==> config.mk <==
export PLATFORM = asap7
export DESIGN_NAME = pipe_mux_tree
export DESIGN_NICKNAME = d
export VERILOG_FILES = /design/src/rtl/pipe_mux_pkg.sv /design/src/rtl/pipe_mux_level.sv /design/src/rtl/pipe_mux_tree.sv
export SDC_FILE = /design/constraint.sdc
export NUM_CORES = 1
export LEC_CHECK = 0
export BUFFER_PORTS_ARGS = -buffer_cell BUFx2_ASAP7_75t_R
export CORE_MARGIN = 3
export CORE_UTILIZATION = 44
export CORNER = TC
export DETAILED_ROUTE_END_ITERATION = 10
export PLACE_DENSITY = 0.79
export SYNTH_ARGS = -nofsm -noshare
export SYNTH_HDL_FRONTEND = slang
export SYNTH_SLANG_ARGS = --single-unit
==> constraint.sdc <==
# times in ps, capacitances in fF
create_clock -name clk -period 200 [get_ports clk]
set_clock_uncertainty 20 [all_clocks]
set_input_delay 40 -clock clk [delete_from_list [all_inputs] [get_ports clk]]
set_output_delay 40 -clock clk [all_outputs]
set_load 0.5 [all_outputs]
==> src/rtl/pipe_mux_pkg.sv <==
// Sizing helpers for the pipelined mux tree: select width, level count, padded input
// count and the offsets used to pack every level's data/control into flat chains.
package pipe_mux_pkg;

    // Smallest r such that 2**r >= n.
    function automatic int clog2(input int n);
        int r;
        longint v;
        r = 32'sd0;
        v = 64'sd1;
        for (int i = 32'sd0; i < 32'sd31; i++) begin
            if (v < longint'(n)) begin
                v = v * 64'sd2;
                r = r + 32'sd1;
            end
        end
        return r;
    endfunction

    // Select bits consumed by one RADIX:1 level.
    function automatic int calc_lb(input int radix);
        return clog2(radix);
    endfunction

    // Number of RADIX:1 levels needed to cover n_in inputs.
    function automatic int calc_levels(input int n_in, input int radix);
        int l;
        longint p;
        l = 32'sd0;
        p = 64'sd1;
        for (int i = 32'sd0; i < 32'sd31; i++) begin
            if (p < longint'(n_in)) begin
                p = p * longint'(radix);
                l = l + 32'sd1;
            end
        end
        return l;
    endfunction

    // Input count after padding the tree to a full RADIX**LEVELS.
    function automatic int pad_count(input int n_in, input int radix);
        int p;
        p = 32'sd1;
        for (int i = 32'sd0; i < calc_levels(n_in, radix); i++) begin
            p = p * radix;
        end
        return p;
    endfunction

    // Bit offset of the data segment feeding level k (segment LEVELS holds y).
    function automatic int data_off(input int k, input int pad_n, input int lb, input int width);
        int off;
        off = 32'sd0;
        for (int j = 32'sd0; j < k; j++) begin
            off = off + (pad_n >> (j * lb)) * width;
        end
        return off;
    endfunction

    // Bit offset of the control segment feeding level k: {flags, unconsumed select bits}.
    function automatic int ctl_off(input int k, input int levels, input int lb, input int fw);
        int off;
        off = 32'sd0;
        for (int j = 32'sd0; j < k; j++) begin
            off = off + fw + (levels - j) * lb;
        end
        return off;
    endfunction

endpackage

==> src/rtl/pipe_mux_level.sv <==
// One tree level: M_OUT groups of RADIX:1 muxes steered by the low LB control bits,
// followed by a stage register for data and the remaining control bits (enable = adv).
module pipe_mux_level #(
    parameter int M_OUT = 8,
    parameter int RADIX = 8,
    parameter int WIDTH = 1,
    parameter int LB    = 3,
    parameter int PW    = 1
) (
    input  logic                        clk,
    input  logic                        rst_n,
    input  logic                        adv,
    input  logic [M_OUT*RADIX*WIDTH-1:0] src_data,
    input  logic [LB+PW-1:0]            src_ctl,
    output logic [M_OUT*WIDTH-1:0]      dst_data,
    output logic [PW-1:0]               dst_ctl
);

    logic [LB-1:0]          sel_s;
    logic [M_OUT*WIDTH-1:0] mux_s;
    logic [M_OUT*WIDTH-1:0] data_r;
    logic [PW-1:0]          ctl_r;

    assign sel_s = src_ctl[LB-1:0];

    // Every group picks the same lane, so one select field serves the whole level.
    always_comb begin
        mux_s = '0;
        for (int g = 32'sd0; g < M_OUT; g++) begin
            mux_s[g*WIDTH +: WIDTH] = src_data[(g*RADIX + int'(sel_s))*WIDTH +: WIDTH];
        end
    end

    // Stage register: data and carried control advance together, hold on stall.
    always_ff @(posedge clk or negedge rst_n) begin
        if (!rst_n) begin
            data_r <= '0;
            ctl_r  <= '0;
        end else if (adv) begin
            data_r <= mux_s;
            ctl_r  <= src_ctl[LB+PW-1:LB];
        end
    end

    assign dst_data = data_r;
    assign dst_ctl  = ctl_r;

endmodule

==> src/rtl/pipe_mux_tree.sv <==
// Pipelined N_IN:1 mux tree built from RADIX:1 levels with a global valid/ready stall.
// Optional out-of-range select flag on err when PIPE_MUX_RANGE_CHK_EN is defined.
module pipe_mux_tree
    import pipe_mux_pkg::*;
#(
    parameter int N_IN  = 64,
    parameter int WIDTH = 1,
    parameter int RADIX = 8
) (
    input  logic                     clk,
    input  logic                     rst_n,
    input  logic [N_IN*WIDTH-1:0]    a,
    input  logic [clog2(N_IN)-1:0]   s,
    input  logic                     in_valid,
    output logic                     in_ready,
    output logic [WIDTH-1:0]         y,
    output logic                     out_valid,
    input  logic                     out_ready,
    output logic                     err
);

    localparam int SELW   = clog2(N_IN);
    localparam int LB     = calc_lb(RADIX);
    localparam int LEVELS = calc_levels(N_IN, RADIX);
    localparam int PAD_N  = pad_count(N_IN, RADIX);
    localparam int SPW    = LEVELS * LB;
`ifdef PIPE_MUX_RANGE_CHK_EN
    localparam int FW     = 2;
`else
    localparam int FW     = 1;
`endif
    localparam int DTOT   = data_off(LEVELS + 1, PAD_N, LB, WIDTH);
    localparam int CTOT   = ctl_off(LEVELS + 1, LEVELS, LB, FW);
    localparam int D_LAST = data_off(LEVELS, PAD_N, LB, WIDTH);
    localparam int C_LAST = ctl_off(LEVELS, LEVELS, LB, FW);

    logic [DTOT-1:0] data_chain_s;
    logic [CTOT-1:0] ctl_chain_s;
    logic [SPW-1:0]  sel_pad_s;
    logic [FW-1:0]   flags_s;
    logic            adv_s;

    assign adv_s    = out_ready | ~out_valid;
    assign in_ready = adv_s;

    // Padded lanes above N_IN read as zero, so out-of-range selects yield y = 0.
    assign data_chain_s[PAD_N*WIDTH-1:0] = (PAD_N*WIDTH)'(a);
    assign sel_pad_s = SPW'(s);

    // Flags ride above the select bits; each level strips its LB bits off the bottom.
`ifdef PIPE_MUX_RANGE_CHK_EN
    assign flags_s = {in_valid & (32'(s) >= 32'(N_IN)), in_valid};
`else
    assign flags_s = in_valid;
`endif
    assign ctl_chain_s[FW+SPW-1:0] = {flags_s, sel_pad_s};

    for (genvar k = 0; k < LEVELS; k++) begin : g_level
        localparam int M_OUT  = PAD_N >> ((k + 1) * LB);
        localparam int PW     = FW + (LEVELS - k - 1) * LB;
        localparam int D_IN   = data_off(k, PAD_N, LB, WIDTH);
        localparam int D_OUT  = data_off(k + 1, PAD_N, LB, WIDTH);
        localparam int C_IN   = ctl_off(k, LEVELS, LB, FW);
        localparam int C_OUT  = ctl_off(k + 1, LEVELS, LB, FW);

        pipe_mux_level #(
            .M_OUT (M_OUT),
            .RADIX (RADIX),
            .WIDTH (WIDTH),
            .LB    (LB),
            .PW    (PW)
        ) u_level (
            .clk      (clk),
            .rst_n    (rst_n),
            .adv      (adv_s),
            .src_data (data_chain_s[D_IN +: M_OUT*RADIX*WIDTH]),
            .src_ctl  (ctl_chain_s[C_IN +: LB+PW]),
            .dst_data (data_chain_s[D_OUT +: M_OUT*WIDTH]),
            .dst_ctl  (ctl_chain_s[C_OUT +: PW])
        );
    end

    assign y         = data_chain_s[D_LAST +: WIDTH];
    assign out_valid = ctl_chain_s[C_LAST];
`ifdef PIPE_MUX_RANGE_CHK_EN
    assign err       = ctl_chain_s[C_LAST + 1];
`else
    assign err       = 1'b0;
`endif

endmodule

=== After elaboration in Yosys (flattened, before gate mapping) ===
Cells that the tools add are included.

* Register bits after elaboration: 14
* Input port bits: 74
* Word-level logic and storage cells: 22

* Add/subtract/negate cells: 7
* Shift operators: 9
* Bitwise gates (word level): 2

{| class="wikitable"
|+ Operators by type and width
! kind !! count
|-
| 64-bit by 32-bit variable part select with 1-bit output || 7
|-
| 64-bit by 4-bit variable part select with 1-bit output || 1
|-
| 6-bit by 3-bit adder with 7-bit output, first input constant || 4
|-
| 5-bit by 3-bit adder with 6-bit output, first input constant || 2
|-
| 8-bit by 4-bit variable part select with 1-bit output || 1
|-
| 4-bit by 3-bit adder with 5-bit output, first input constant || 1
|-
| 1-bit NOT || 1
|-
| 1-bit bitwise OR || 1
|}

=== Longest topological paths before layout ===
Gate-level depths: netlist of run 1.

* Word-level depth: 2
* Depth in mapped cells: 6
* Mapped depth without buffers: 4

=== Hierarchy ===
Synthesis of run 1 repeated with hierarchy kept, for this count alone.

* Cell total of the unflattened synthesis: 205
* Area, all modules: 22.599 um2

{| class="wikitable"
|+ By module, submodules not included
! module !! times used !! cells an instance !! area an instance (um2)
|-
| pipe_mux_level (g_level[0].u_level) || 1 || 176 || 19.464
|-
| pipe_mux_level (g_level[1].u_level) || 1 || 25 || 2.814
|-
| pipe_mux_tree || 1 || 4 || 0.321
|}

=== Least setup slack after synthesis of run 1 ===
OpenSTA, ideal clock, no wires.

* Path type: flip-flop to flip-flop
* Start point: reg g_level[1].u_level.ctl_r
* End point: reg g_level[0].u_level.data_r[0]
* Data arrival time: 179.1 ps
* Required time: 161.0 ps
* Path slack: -18.1 ps
* Cell stages (with the launch flop): 6
* Buffers on the path: 1
* Cell sequence: DFFASRHQNx1 NOR2x1 INVx2 BUFx3 NOR2x1 AO31x2

* Word-level cells in the longest chain between the ends: 2

{| class="wikitable"
|+ RTL lines
! what !! RTL line !! source
|-
| from (decl) || pipe_mux_level.sv:22 || <nowiki>logic [PW-1:0] ctl_r;</nowiki>
|-
| from (signal assigned) || pipe_mux_level.sv:41 || <nowiki>ctl_r <= src_ctl[LB+PW-1:LB];</nowiki>
|-
| 1-bit NOT || pipe_mux_tree.sv:43 || <nowiki>assign adv_s = out_ready | ~out_valid;</nowiki>
|-
| 1-bit bitwise OR || pipe_mux_tree.sv:43 ||
|-
| to (signal assigned) || pipe_mux_level.sv:40 || <nowiki>data_r <= mux_s;</nowiki>
|-
| to (decl) || pipe_mux_level.sv:21 || <nowiki>logic [M_OUT*WIDTH-1:0] data_r;</nowiki>
|}

No other way between the ends.
A chain may end at the register's enable or synchronous reset.

=== Worst setup path after layout of run 1 ===
* Start point: reg g_level[1].u_level.ctl_r
* End point: out in_ready

* Word-level cells in the longest chain between the ends: 2

{| class="wikitable"
|+ RTL lines
! what !! RTL line !! source
|-
| 1-bit NOT || pipe_mux_tree.sv:43 ||
|-
| 1-bit bitwise OR || pipe_mux_tree.sv:43 ||
|-
| to (decl) || pipe_mux_tree.sv:15 || <nowiki>output logic in_ready,</nowiki>
|}

No other way between the ends.

==> impl_metrics.json, run 1 <==
{
  "postLayoutCellArea_sq_um": 31.9,
  "syn-instance-count": 194,
  "first_global_vias": 1977,
  "synth_top_flop_cell": "DFFASRHQNx1_ASAP7_75t_R",
  "clk_path_buf_depth": 2,
  "share_of_flip_flops_with_an_asynchronous_set_or_reset_pct": 100,
  "worst_ep_arrival_time_ps": 176,
  "grt_ovf": 0,
  "share_of_power_burned_in_combinational_logic_pct": 54.8,
  "detail_route.vias_per_cell": 5.34,
  "switchingPower_mw": 0.108,
  "vias": 1892,
  "post_synth_most_frequent_cells": "INVx1_ASAP7_75t_R (40), NOR2x1_ASAP7_75t_R (28), AO21x1_ASAP7_75t_R (22), NAND2x1_ASAP7_75t_R (22), OA211x2_ASAP7_75t_R (18)",
  "library_cell_with_the_highest_instance_count_after_synthesis": "INVx1_ASAP7_75t_R",
  "setup_repair_after_global_routing_missed_its_margin": "yes",
  "cp_num_buf_inv": 3,
  "clock-sinks": 14,
  "worstSetupEndpointType": "output port",
  "share_seq_of_total_power_pct": 32.2,
  "place.detailed.instances": 338,
  "fmaxAchievable_mhz": 4230,
  "power.share.switching_pct": 34.5,
  "post-place-ws_ps": -24.2,
  "die_w_um": 13.1,
  "synth_area_sq_um": 22.0,
  "finish.net_count": 380,
  "placement_rows": 25,
  "depth_of_the_most_critical_reg_to_reg_path": 6,
  "detail_route.wl_per_cell_um": 1.79,
  "detail_route.wirelength_um": 634,
  "critical_path.startpoint_type": "flop",
  "cp_slowest_cell": "DFFASRHQNx1_ASAP7_75t_R",
  "fin_setup_tns_ps": -183,
  "worst_pin_slew_ps": 60.1,
  "postSynthAreaPerCell_sq_um": 0.113,
  "crit_path_frequent_cell": "BUFx6f_ASAP7_75t_R",
  "critPathRequiredTime_ps": 140,
  "run_status": "finished, violations left",
  "crit_fanout": 2,
  "cts_tree": "done",
  "dp_hpwl_um": 569,
  "ys_warn_count": 1,
  "critical_path.reg2reg.startpoint": "g_level[1].u_level.dst_ctl$_DFFE_PN0P_",
  "cpLargestDelayFamily": "flip-flops",
  "slew-limit-headroom_pct": 81.2,
  "start_util_pct": 46.5,
  "finalNonFillerCells": 354,
  "violated_checks": "setup timing",
  "drt-pass1-iter-count": 4,
  "ant_diodes": 0,
  "regToRegSetupSlack_ps": -25,
  "postLayoutCoreUtil_pct": 67.2,
  "hold_violations": 0,
  "timing_worst_setup_path_type": "flop to output port",
  "synth.lib_cells_used.distinct": 18,
  "place_congestion": 0.503,
  "fp.dieArea_sq_um": 171,
  "cap_viol_max_count": 0,
  "drt.antenna.violating_nets": 0,
  "finalCriticalPeriod_ps": 236,
  "coreArea_sq_um": 47.4,
  "drt_first_iter_violations": 22,
  "gr-usage-all-layers_pct": 4.45,
  "area_delta_synth_final_pct": 44.7,
  "ys_seq_area_share_pct": 24.1,
  "crit_path_max_incr_delay_ps": 73,
  "synthDominantAreaCellType": "DFFASRHQNx1_ASAP7_75t_R",
  "port-buffer-count": 76,
  "cts_inserted_buffers": 3,
  "power.static_leakage_nw": 24.0,
  "cts.clk_slew.worst_paths_ps": 26,
  "power_per_cell_area_nw_per_um2": 9810,
  "worst_min_delay_path_category": "input pin to asynchronous set/reset pin",
  "grt_first_pass_wirelength_um": 942,
  "maximum_number_of_pins_on_one_net_before_global_route_repair": 22,
  "drc_errors": 0,
  "synthTopCellsByArea": "DFFASRHQNx1_ASAP7_75t_R (24%), NOR2x1_ASAP7_75t_R (11%), OA211x2_ASAP7_75t_R (9.5%)",
  "fp.dieH_um": 13.1,
  "worst_hold_slack_ps": 8.36,
  "synth.ff_latch_count": 14,
  "clkLatencyLatePin_ps": 43,
  "dpl-instance-area_sq_um": 30.3,
  "htreeDepth": 1,
  "final_min_period_over_clock_period_pct": 118,
  "maxSlewViolCount": 0,
  "rr_endpoint": "g_level[0].u_level.dst_data[0]$_DFFE_PN0P_",
  "setup_slack_ps": -36.3,
  "total_power_mw": 0.313,
  "clk_root_buffer_cell": "BUFx2_ASAP7_75t_R",
  "power_report.internal_total_mw": 0.205,
  "path_cells": "NOR2x2, INVx3, BUFx6f, BUFx6f",
  "ir_drop_uv": 2390,
  "yosysTopAreaCellShare_pct": 24.1,
  "total_i_o_pin_count": 78,
  "clock_power_share_pct": 13.0,
  "layout-drive-gt1-share_pct": 49.7,
  "setup_failing_eps_final": 14
}
==> registers in the layout, indices dropped and copies added (netlist names) <==
name,count
g_level.u_level.dst_ctl,5
g_level.u_level.dst_data,9
==> how the worst max path moves through the flow <==
stage / from / endpoint / depth (start not counted)
after detailed placement: s[1] / g_level[0].u_level.dst_data[4]$_DFFE_PN0P_ / 6
after global placement: s[1] / g_level[0].u_level.dst_data[4]$_DFFE_PN0P_ / 6
after global routing: g_level[1].u_level.dst_ctl$_DFFE_PN0P_ / in_ready / 4
after CTS: g_level[1].u_level.dst_ctl$_DFFE_PN0P_ / in_ready / 4
after floorplan: g_level[0].u_level.dst_ctl[1]$_DFFE_PN0P_ / g_level[1].u_level.dst_data$_DFFE_PN0P_ / 4
final: g_level[1].u_level.dst_ctl$_DFFE_PN0P_ / in_ready / 4
==> worst reg2reg max path, stage delays in order, from the launching register on <==
cell                     delay [ps]
DFFASRHQNx1_ASAP7_75t_R          73
NOR2x2_ASAP7_75t_R               19
INVx3_ASAP7_75t_R                10
BUFx3_ASAP7_75t_R                24
BUFx4f_ASAP7_75t_R               24
NOR2x1_ASAP7_75t_R               12
AO31x2_ASAP7_75t_R               26
==> cell usage in the layout, fill, tap and decap left out, drive strengths merged <==
cell type	count
TIEHI	14
AND2	9
OA21	2
NAND2	22
NOR2	28
AO21	22
DFFASRHQN	14
OA211	18
AOI21	16
INV	41
TIELO	1
AO31	8
BUF	108
OA31	1
==> area by class of cell <==
class | count | area (sq um)
timing repair buffer | 105 | 8.82
multi-input combinational | 126 | 13.6
inverter | 41 | 1.82
clock buffer | 3 | 0.219
fill | 273 | 15.5
sequential | 14 | 5.31
tie | 15 | 0.656
tap | 50 | 1.46
==> logic make-up (layout without fill, tap and decap cells) <==
logic type,count (synthesis),in the layout,share of synthesized area (%)
compound gates,67,67,37.2
simple gates,59,59,23.4
buf+inv,52,149,14.9
flops,14,14,24.1
other cells,2,15,0.397
==> layer usage <==
metal	track usage [%]	wire [um]	vias to the layer above
M3	6.95	227	107
M7	0	0	-
M2	5.76	156	926
M6	0	0	0
M4	7.53	189	32
M5	2.46	60	0
M1	-	-	827
==> timing repair <==
| action | CTS | global route |
|---|---|---|
| endpoints found under the setup margin | 9 | 15 |
| hold endpoints to repair | 18 | 0 |
| pin swaps | 1 | 0 |
| setup buffers | 4 | 2 |
| cloned | 1 | 0 |
| resized for setup | 8 | 1 |
| hold buffers | 6 | 0 |
==> power groups by stage <==
| stage | Clock, mW | Combinational, mW | Sequential, mW |
|---|---|---|---|
| floorplan | 0 | 0.104 | 0.104 |
| global placement | 0 | 0.152 | 0.103 |
| detailed placement | 0 | 0.154 | 0.104 |
| CTS | 0.0401 | 0.169 | 0.101 |
| global route | 0.0428 | 0.180 | 0.101 |
| finish | 0.0406 | 0.171 | 0.101 |
(Power assumes the default switching activity.)
==> inputs of run 2 (changes only) <==
--- a/config.mk
+++ b/config.mk
@@ -6,11 +6,14 @@
 export NUM_CORES = 1
 export LEC_CHECK = 0
 export BUFFER_PORTS_ARGS = -buffer_cell BUFx2_ASAP7_75t_R
+export CAP_MARGIN = 20
 export CORE_MARGIN = 3
-export CORE_UTILIZATION = 44
+export CORE_UTILIZATION = 45
 export CORNER = TC
 export DETAILED_ROUTE_END_ITERATION = 10
-export PLACE_DENSITY = 0.79
+export PLACE_DENSITY = 0.81
 export SYNTH_ARGS = -nofsm -noshare
 export SYNTH_HDL_FRONTEND = slang
+export SYNTH_HIERARCHICAL = 1
+export SYNTH_MINIMUM_KEEP_SIZE = 0
 export SYNTH_SLANG_ARGS = --single-unit
==> impl_metrics.json, run 2 <==
{
  "m4WireLength_um": 166,
  "area_delta_synth_final_pct": 46.0,
  "coreArea_sq_um": 47.4,
  "fillers": 273,
  "postSynthAreaPerCell_sq_um": 0.110,
  "slew-limit-headroom_pct": 70.5,
  "cts_inserted_buffers": 3,
  "drt-pass1-iter-count": 2,
  "timing.critical_path.from": "g_level[1].u_level/dst_ctl$_DFFE_PN0P_",
  "fmaxAchievable_mhz": 4320,
  "wl_m3_um": 249,
  "clkLatencyLatePin_ps": 42,
  "dpl-instance-area_sq_um": 30.0,
  "synth_area_sq_um": 22.6,
  "detail_route.wirelength_um": 657,
  "most-common-layout-cells": "BUFx2_ASAP7_75t_R (83), INVx1_ASAP7_75t_R (47), AO21x1_ASAP7_75t_R (25)",
  "dp_hpwl_um": 577,
  "hold_violations": 0,
  "ant_diodes": 0,
  "crit_fanout": 2,
  "largest_register_ffs": 9,
  "regArea_sq_um": 5.31,
  "grt_ovf": 0,
  "vias": 1958,
  "drt_first_iter_violations": 77,
  "fp.dieH_um": 13.1,
  "power_per_cell_area_nw_per_um2": 11000,
  "timing_worst_setup_path_type": "flop to output port",
  "setup_failing_eps_final": 16,
  "gr-usage-all-layers_pct": 4.60,
  "ys_seq_area_share_pct": 23.5,
  "post_synth_most_frequent_cells": "INVx1_ASAP7_75t_R (49), NOR2x1_ASAP7_75t_R (32), AO21x1_ASAP7_75t_R (25)",
  "yosysTopAreaCellShare_pct": 23.5,
  "multiInputGateArea_sq_um": 14.1,
  "postLayoutCoreUtil_pct": 69.6,
  "clk_root_buffer_cell": "BUFx2_ASAP7_75t_R",
  "start_util_pct": 47.7,
  "cts_tree": "done",
  "synth.ff_latch_count": 14,
  "ir_drop_uv": 2420,
  "rr_endpoint": "g_level[0].u_level/dst_data[2]$_DFFE_PN0P_",
  "setup_slack_ps": -31.3,
  "maximum_number_of_pins_on_one_net_before_global_route_repair": 20,
  "synth_top_flop_cell": "DFFASRHQNx1_ASAP7_75t_R",
  "maxSlewViolCount": 0,
  "port-buffer-count": 76,
  "library_cell_with_the_highest_instance_count_after_synthesis": "INVx1_ASAP7_75t_R",
  "final_min_period_over_clock_period_pct": 116,
  "finish.net_count": 391,
  "layout_commonest_cell": "BUFx2_ASAP7_75t_R",
  "critPathRequiredTime_ps": 140,
  "power.static_leakage_nw": 25.7,
  "setup_repair_after_global_routing_missed_its_margin": "yes",
  "route.layer.m2.wl_um": 165,
  "run_status": "finished, violations left",
  "cts.clk_slew.worst_paths_ps": 26,
  "critical_path.reg2reg.startpoint": "g_level[1].u_level/dst_ctl$_DFFE_PN0P_",
  "worstSetupEndpointType": "output port",
  "total_power_mw": 0.364,
  "syn-instance-count": 205,
  "worst_pin_slew_ps": 94.3,
  "finalCriticalPeriod_ps": 231,
  "total_i_o_pin_count": 78,
  "synthDominantAreaCellType": "DFFASRHQNx1_ASAP7_75t_R",
  "violated_checks": "setup timing",
  "worst_min_delay_path_category": "input pin to asynchronous set/reset pin",
  "drc_errors": 0,
  "clk_path_buf_depth": 2,
  "drt.antenna.violating_nets": 0,
  "placement_rows": 25,
  "depth_of_the_most_critical_reg_to_reg_path": 7,
  "grt_first_pass_wirelength_um": 974,
  "critical_path.startpoint_type": "flop",
  "detail_route.vias_per_cell": 5.36,
  "regToRegSetupSlack_ps": -29,
  "layout-drive-gt1-share_pct": 49.8,
  "cap_viol_max_count": 0,
  "detail_route.wl_per_cell_um": 1.80,
  "postLayoutCellArea_sq_um": 33.0,
  "worst_ep_arrival_time_ps": 171,
  "synthTopCellsByArea": "DFFASRHQNx1_ASAP7_75t_R (23%), NOR2x1_ASAP7_75t_R (12%), AO21x1_ASAP7_75t_R (9.7%)",
  "die_w_um": 13.1,
  "place_congestion": 0.513,
  "ys_warn_count": 34,
  "htreeDepth": 1,
  "synth.lib_cells_used.distinct": 19,
  "first_global_vias": 2020,
  "clock-sinks": 14,
  "share_of_flip_flops_with_an_asynchronous_set_or_reset_pct": 100,
  "fp.dieArea_sq_um": 171
}
run 2: routing by layer:
layer / vias up / GRT usage, % / part of all wire (%)
M7: - / 0 / 0
M6: 0 / 0 / 0
M5: 2 / 3.38 / 12
M4: 40 / 6.31 / 25
M3: 108 / 7.50 / 38
M2: 957 / 6.17 / 25
M1: 851 / - / -
run 2: stage by stage:
step                      setup WS [ps]  instances  TNS, ps  hold WS [ps]
after floorplan                   -14.0        217     -129         -1.16
after global placement            -23.2        343     -168          28.2
after detailed placement          -25.6        343     -186          28.8
after CTS                         -32.9        364     -368          9.09
after global routing              -40.0        365     -405          7.24
final                             -31.3        365     -274          7.75
run 2: worst max-delay path, stage by stage, from the launching register on:
cell	delay [ps]
DFFASRHQNx1_ASAP7_75t_R	68
INVx2_ASAP7_75t_R	17
NAND2x2_ASAP7_75t_R	11
BUFx6f_ASAP7_75t_R	17
BUFx6f_ASAP7_75t_R	15
run 2: cells by family (layout without fill, tap and decap cells):
kind of cell / Yosys count / after routing / synth area share [%]
compound gates: 68 / 68 / 36.8
buf+inv: 61 / 159 / 16.1
flops: 14 / 14 / 23.5
other cells: 3 / 15 / 0.581
simple gates: 59 / 59 / 23.1
run 2: where the power goes:
part | switching, mW | leakage (nW) | total [mW] | internal [mW]
combinational | 0.0878 | 22.9 | 0.208 | 0.120
sequential | 0.0172 | 2.52 | 0.115 | 0.0973
clock | 0.0260 | 0.205 | 0.0416 | 0.0156
total | 0.131 | 25.7 | 0.364 | 0.233
run 2: timing repair:
action | CTS | global route
resized for setup | 17 | 5
cloned | 1 | 1
endpoints found under the hold margin | 18 | 0
endpoints found under the setup margin | 12 | 17
setup buffers | 11 | 1
pin swaps | 1 | 1
hold buffers | 6 | 0
run 2: area by class of cell:
class,instances,area share (%)
inverters,50,6.76
clock buffers,3,0.663
tie cells,15,1.99
multi-input cells,127,42.6
well taps,50,4.42
flip-flops and latches,14,16.1
repair buffers,106,27.5
run 2: how the worst max path moves through the flow:
stage,endpoint,slack [ps],cells after the start
detailed placement,g_level[0].u_level/dst_data[6]$_DFFE_PN0P_,-26,6
finish,in_ready,-31,4
CTS,in_ready,-33,4
floorplan,g_level[0].u_level/dst_data[0]$_DFFE_PN0P_,-14,6
global placement,g_level[0].u_level/dst_data[6]$_DFFE_PN0P_,-23,6
global route,in_ready,-40,4
==> inputs of run 3 (changes only) <==
--- a/config.mk
+++ b/config.mk
@@ -5,13 +5,13 @@
 export SDC_FILE = /design/constraint.sdc
 export NUM_CORES = 1
 export LEC_CHECK = 0
-export BUFFER_PORTS_ARGS = -buffer_cell BUFx2_ASAP7_75t_R
 export CAP_MARGIN = 20
 export CORE_MARGIN = 3
-export CORE_UTILIZATION = 45
+export CORE_UTILIZATION = 57
 export CORNER = TC
 export DETAILED_ROUTE_END_ITERATION = 10
-export PLACE_DENSITY = 0.81
+export DONT_BUFFER_PORTS = 1
+export PLACE_DENSITY = 0.8
 export SYNTH_ARGS = -nofsm -noshare
 export SYNTH_HDL_FRONTEND = slang
 export SYNTH_HIERARCHICAL = 1
==> impl_metrics.json, run 3 (synthesis gave the netlist of run 2 again) <==
{
  "place_congestion": 0.479,
  "gr-usage-all-layers_pct": 4.73,
  "placement_rows": 22,
  "run_status": "finished, violations left",
  "setup_failing_eps_final": 14,
  "worst_ep_arrival_time_ps": 162,
  "detail_route.wirelength_um": 595,
  "cap_viol_max_count": 0,
  "crit_fanout": 8,
  "grt_ovf": 0,
  "hold_violations": 0,
  "detail_route.wl_per_cell_um": 2.13,
  "cts_inserted_buffers": 3,
  "critical_path.startpoint_type": "flop",
  "postLayoutCoreUtil_pct": 69.5,
  "coreArea_sq_um": 37.2,
  "drt_first_iter_violations": 101,
  "layout_commonest_cell": "INVx1_ASAP7_75t_R",
  "critical_path.reg2reg.startpoint": "g_level[1].u_level/dst_ctl$_DFFE_PN0P_",
  "m4WireLength_um": 138,
  "cts_tree": "done",
  "finalNonFillerCells": 280,
  "power_per_cell_area_nw_per_um2": 12300,
  "worstSetupEndpointType": "output port",
  "die_w_um": 12.3,
  "worst_min_delay_path_category": "input pin to asynchronous set/reset pin",
  "slew-limit-headroom_pct": 71.9,
  "drt-pass1-iter-count": 2,
  "drc_errors": 0,
  "fmaxAchievable_mhz": 4500,
  "clk_root_buffer_cell": "BUFx2_ASAP7_75t_R",
  "final_min_period_over_clock_period_pct": 111,
  "total_power_mw": 0.318,
  "setup_slack_ps": -22.3,
  "timing_worst_setup_path_type": "flop to output port",
  "ir_drop_uv": 4660,
  "finalCriticalPeriod_ps": 222,
  "depth_of_the_most_critical_reg_to_reg_path": 6,
  "wl_m3_um": 206,
  "fp.dieH_um": 12.3,
  "area_delta_synth_final_pct": 14.5,
  "regToRegSetupSlack_ps": -15,
  "place.detailed.instances": 261,
  "finish.net_count": 311,
  "fin_setup_tns_ps": -146,
  "route.layer.m2.wl_um": 139,
  "maxSlewViolCount": 0,
  "cts.clk_slew.worst_paths_ps": 27,
  "power.static_leakage_nw": 17.9,
  "maximum_number_of_pins_on_one_net_before_global_route_repair": 65,
  "drt.antenna.violating_nets": 0,
  "largest_register_ffs": 9,
  "detail_route.vias_per_cell": 6.15,
  "grt_first_pass_wirelength_um": 866,
  "vias": 1721,
  "setup_repair_after_global_routing_missed_its_margin": "yes",
  "rr_endpoint": "g_level[0].u_level/dst_data[4]$_DFFE_PN0P_",
  "total_i_o_pin_count": 78,
  "clock-sinks": 14,
  "most-common-layout-cells": "INVx1_ASAP7_75t_R (47), NOR2x1_ASAP7_75t_R (32), AO21x1_ASAP7_75t_R (25)",
  "htreeDepth": 1,
  "worst_pin_slew_ps": 89.8,
  "clkLatencyLatePin_ps": 43,
  "violated_checks": "setup timing",
  "start_util_pct": 60.7,
  "dp_hpwl_um": 514,
  "first_global_vias": 1713,
  "clk_path_buf_depth": 2,
  "critPathRequiredTime_ps": 140,
  "port-buffer-count": 0,
  "layout-drive-gt1-share_pct": 29.2,
  "ant_diodes": 0,
  "fp.dieArea_sq_um": 151
}
run 3: cell count changes in the layout (fill, tap and decap cells not counted), sizes merged:
cell  previous run  this run
BUF            109        30
run 3: power breakdown:
part | internal (mW) | switching (mW) | leakage [nW]
combinational | 0.0825 | 0.0655 | 15.0
clock | 0.0321 | 0.0274 | 0.443
sequential | 0.0972 | 0.0130 | 2.52
run 3: worst max path at each step:
stage                                           start                                         end  slack, ps  cells past startpoint
2_1_floorplan  g_level[1].u_level/dst_ctl$_DFFE_PN0P_  g_level[0].u_level/dst_data[0]$_DFFE_PN0P_        -14                      6
3_5_place_dp   g_level[1].u_level/dst_ctl$_DFFE_PN0P_  g_level[0].u_level/dst_data[7]$_DFFE_PN0P_          2                      5
5_1_grt        g_level[1].u_level/dst_ctl$_DFFE_PN0P_                                    in_ready        -31                      3
4_1_cts        g_level[1].u_level/dst_ctl$_DFFE_PN0P_                                    in_ready        -24                      3
3_3_place_gp   g_level[1].u_level/dst_ctl$_DFFE_PN0P_  g_level[0].u_level/dst_data[6]$_DFFE_PN0P_          4                      5
6_report       g_level[1].u_level/dst_ctl$_DFFE_PN0P_                                    in_ready        -22                      3
run 3: final cells by class:
class	count	area, sq um
clock buffer	4	0.394
fill	233	11.3
inverter	50	2.23
multi-input combinational	127	13.5
sequential	14	5.31
tap	44	1.28
tie	15	0.656
timing repair buffer	26	2.46
run 3: stage by stage:
step	instance area, sq um	worst slack, ps	hold WS [ps]
after CTS	25.8	-23.9	8.14
after global placement	24.1	4.25	-0.717
after global routing	25.9	-30.5	7.98
final	25.9	-22.3	7.72
after detailed placement	24.1	1.83	-0.679
after floorplan	23.5	-14.0	-1.16
run 3: critical path, cell delays in order, from the launching register on:
cell                     delay, ps
DFFASRHQNx1_ASAP7_75t_R         66
INVx2_ASAP7_75t_R               14
NAND2x2_ASAP7_75t_R             15
BUFx6f_ASAP7_75t_R              23
run 3: routing by layer:
| layer | vias up | global-route usage (%) | share of wire, % |
|---|---|---|---|
| M2 | 851 | 6.73 | 23 |
| M3 | 128 | 6.80 | 35 |
| M1 | 692 | - | - |
| M5 | 0 | 5.56 | 18 |
| M7 | - | 0 | 0 |
| M4 | 50 | 5.21 | 23 |
| M6 | 0 | 0 | 0 |
run 3: timing repair:
| action | in CTS | in global routing |
|---|---|---|
| endpoints found under the setup margin | 7 | 16 |
| endpoints found under the hold margin | 18 | 0 |
| setup buffers | 3 | 0 |
| pin swaps | 2 | 1 |
| cloned | 1 | 0 |
| gates resized for setup | 4 | 1 |
| hold buffers | 11 | 0 |
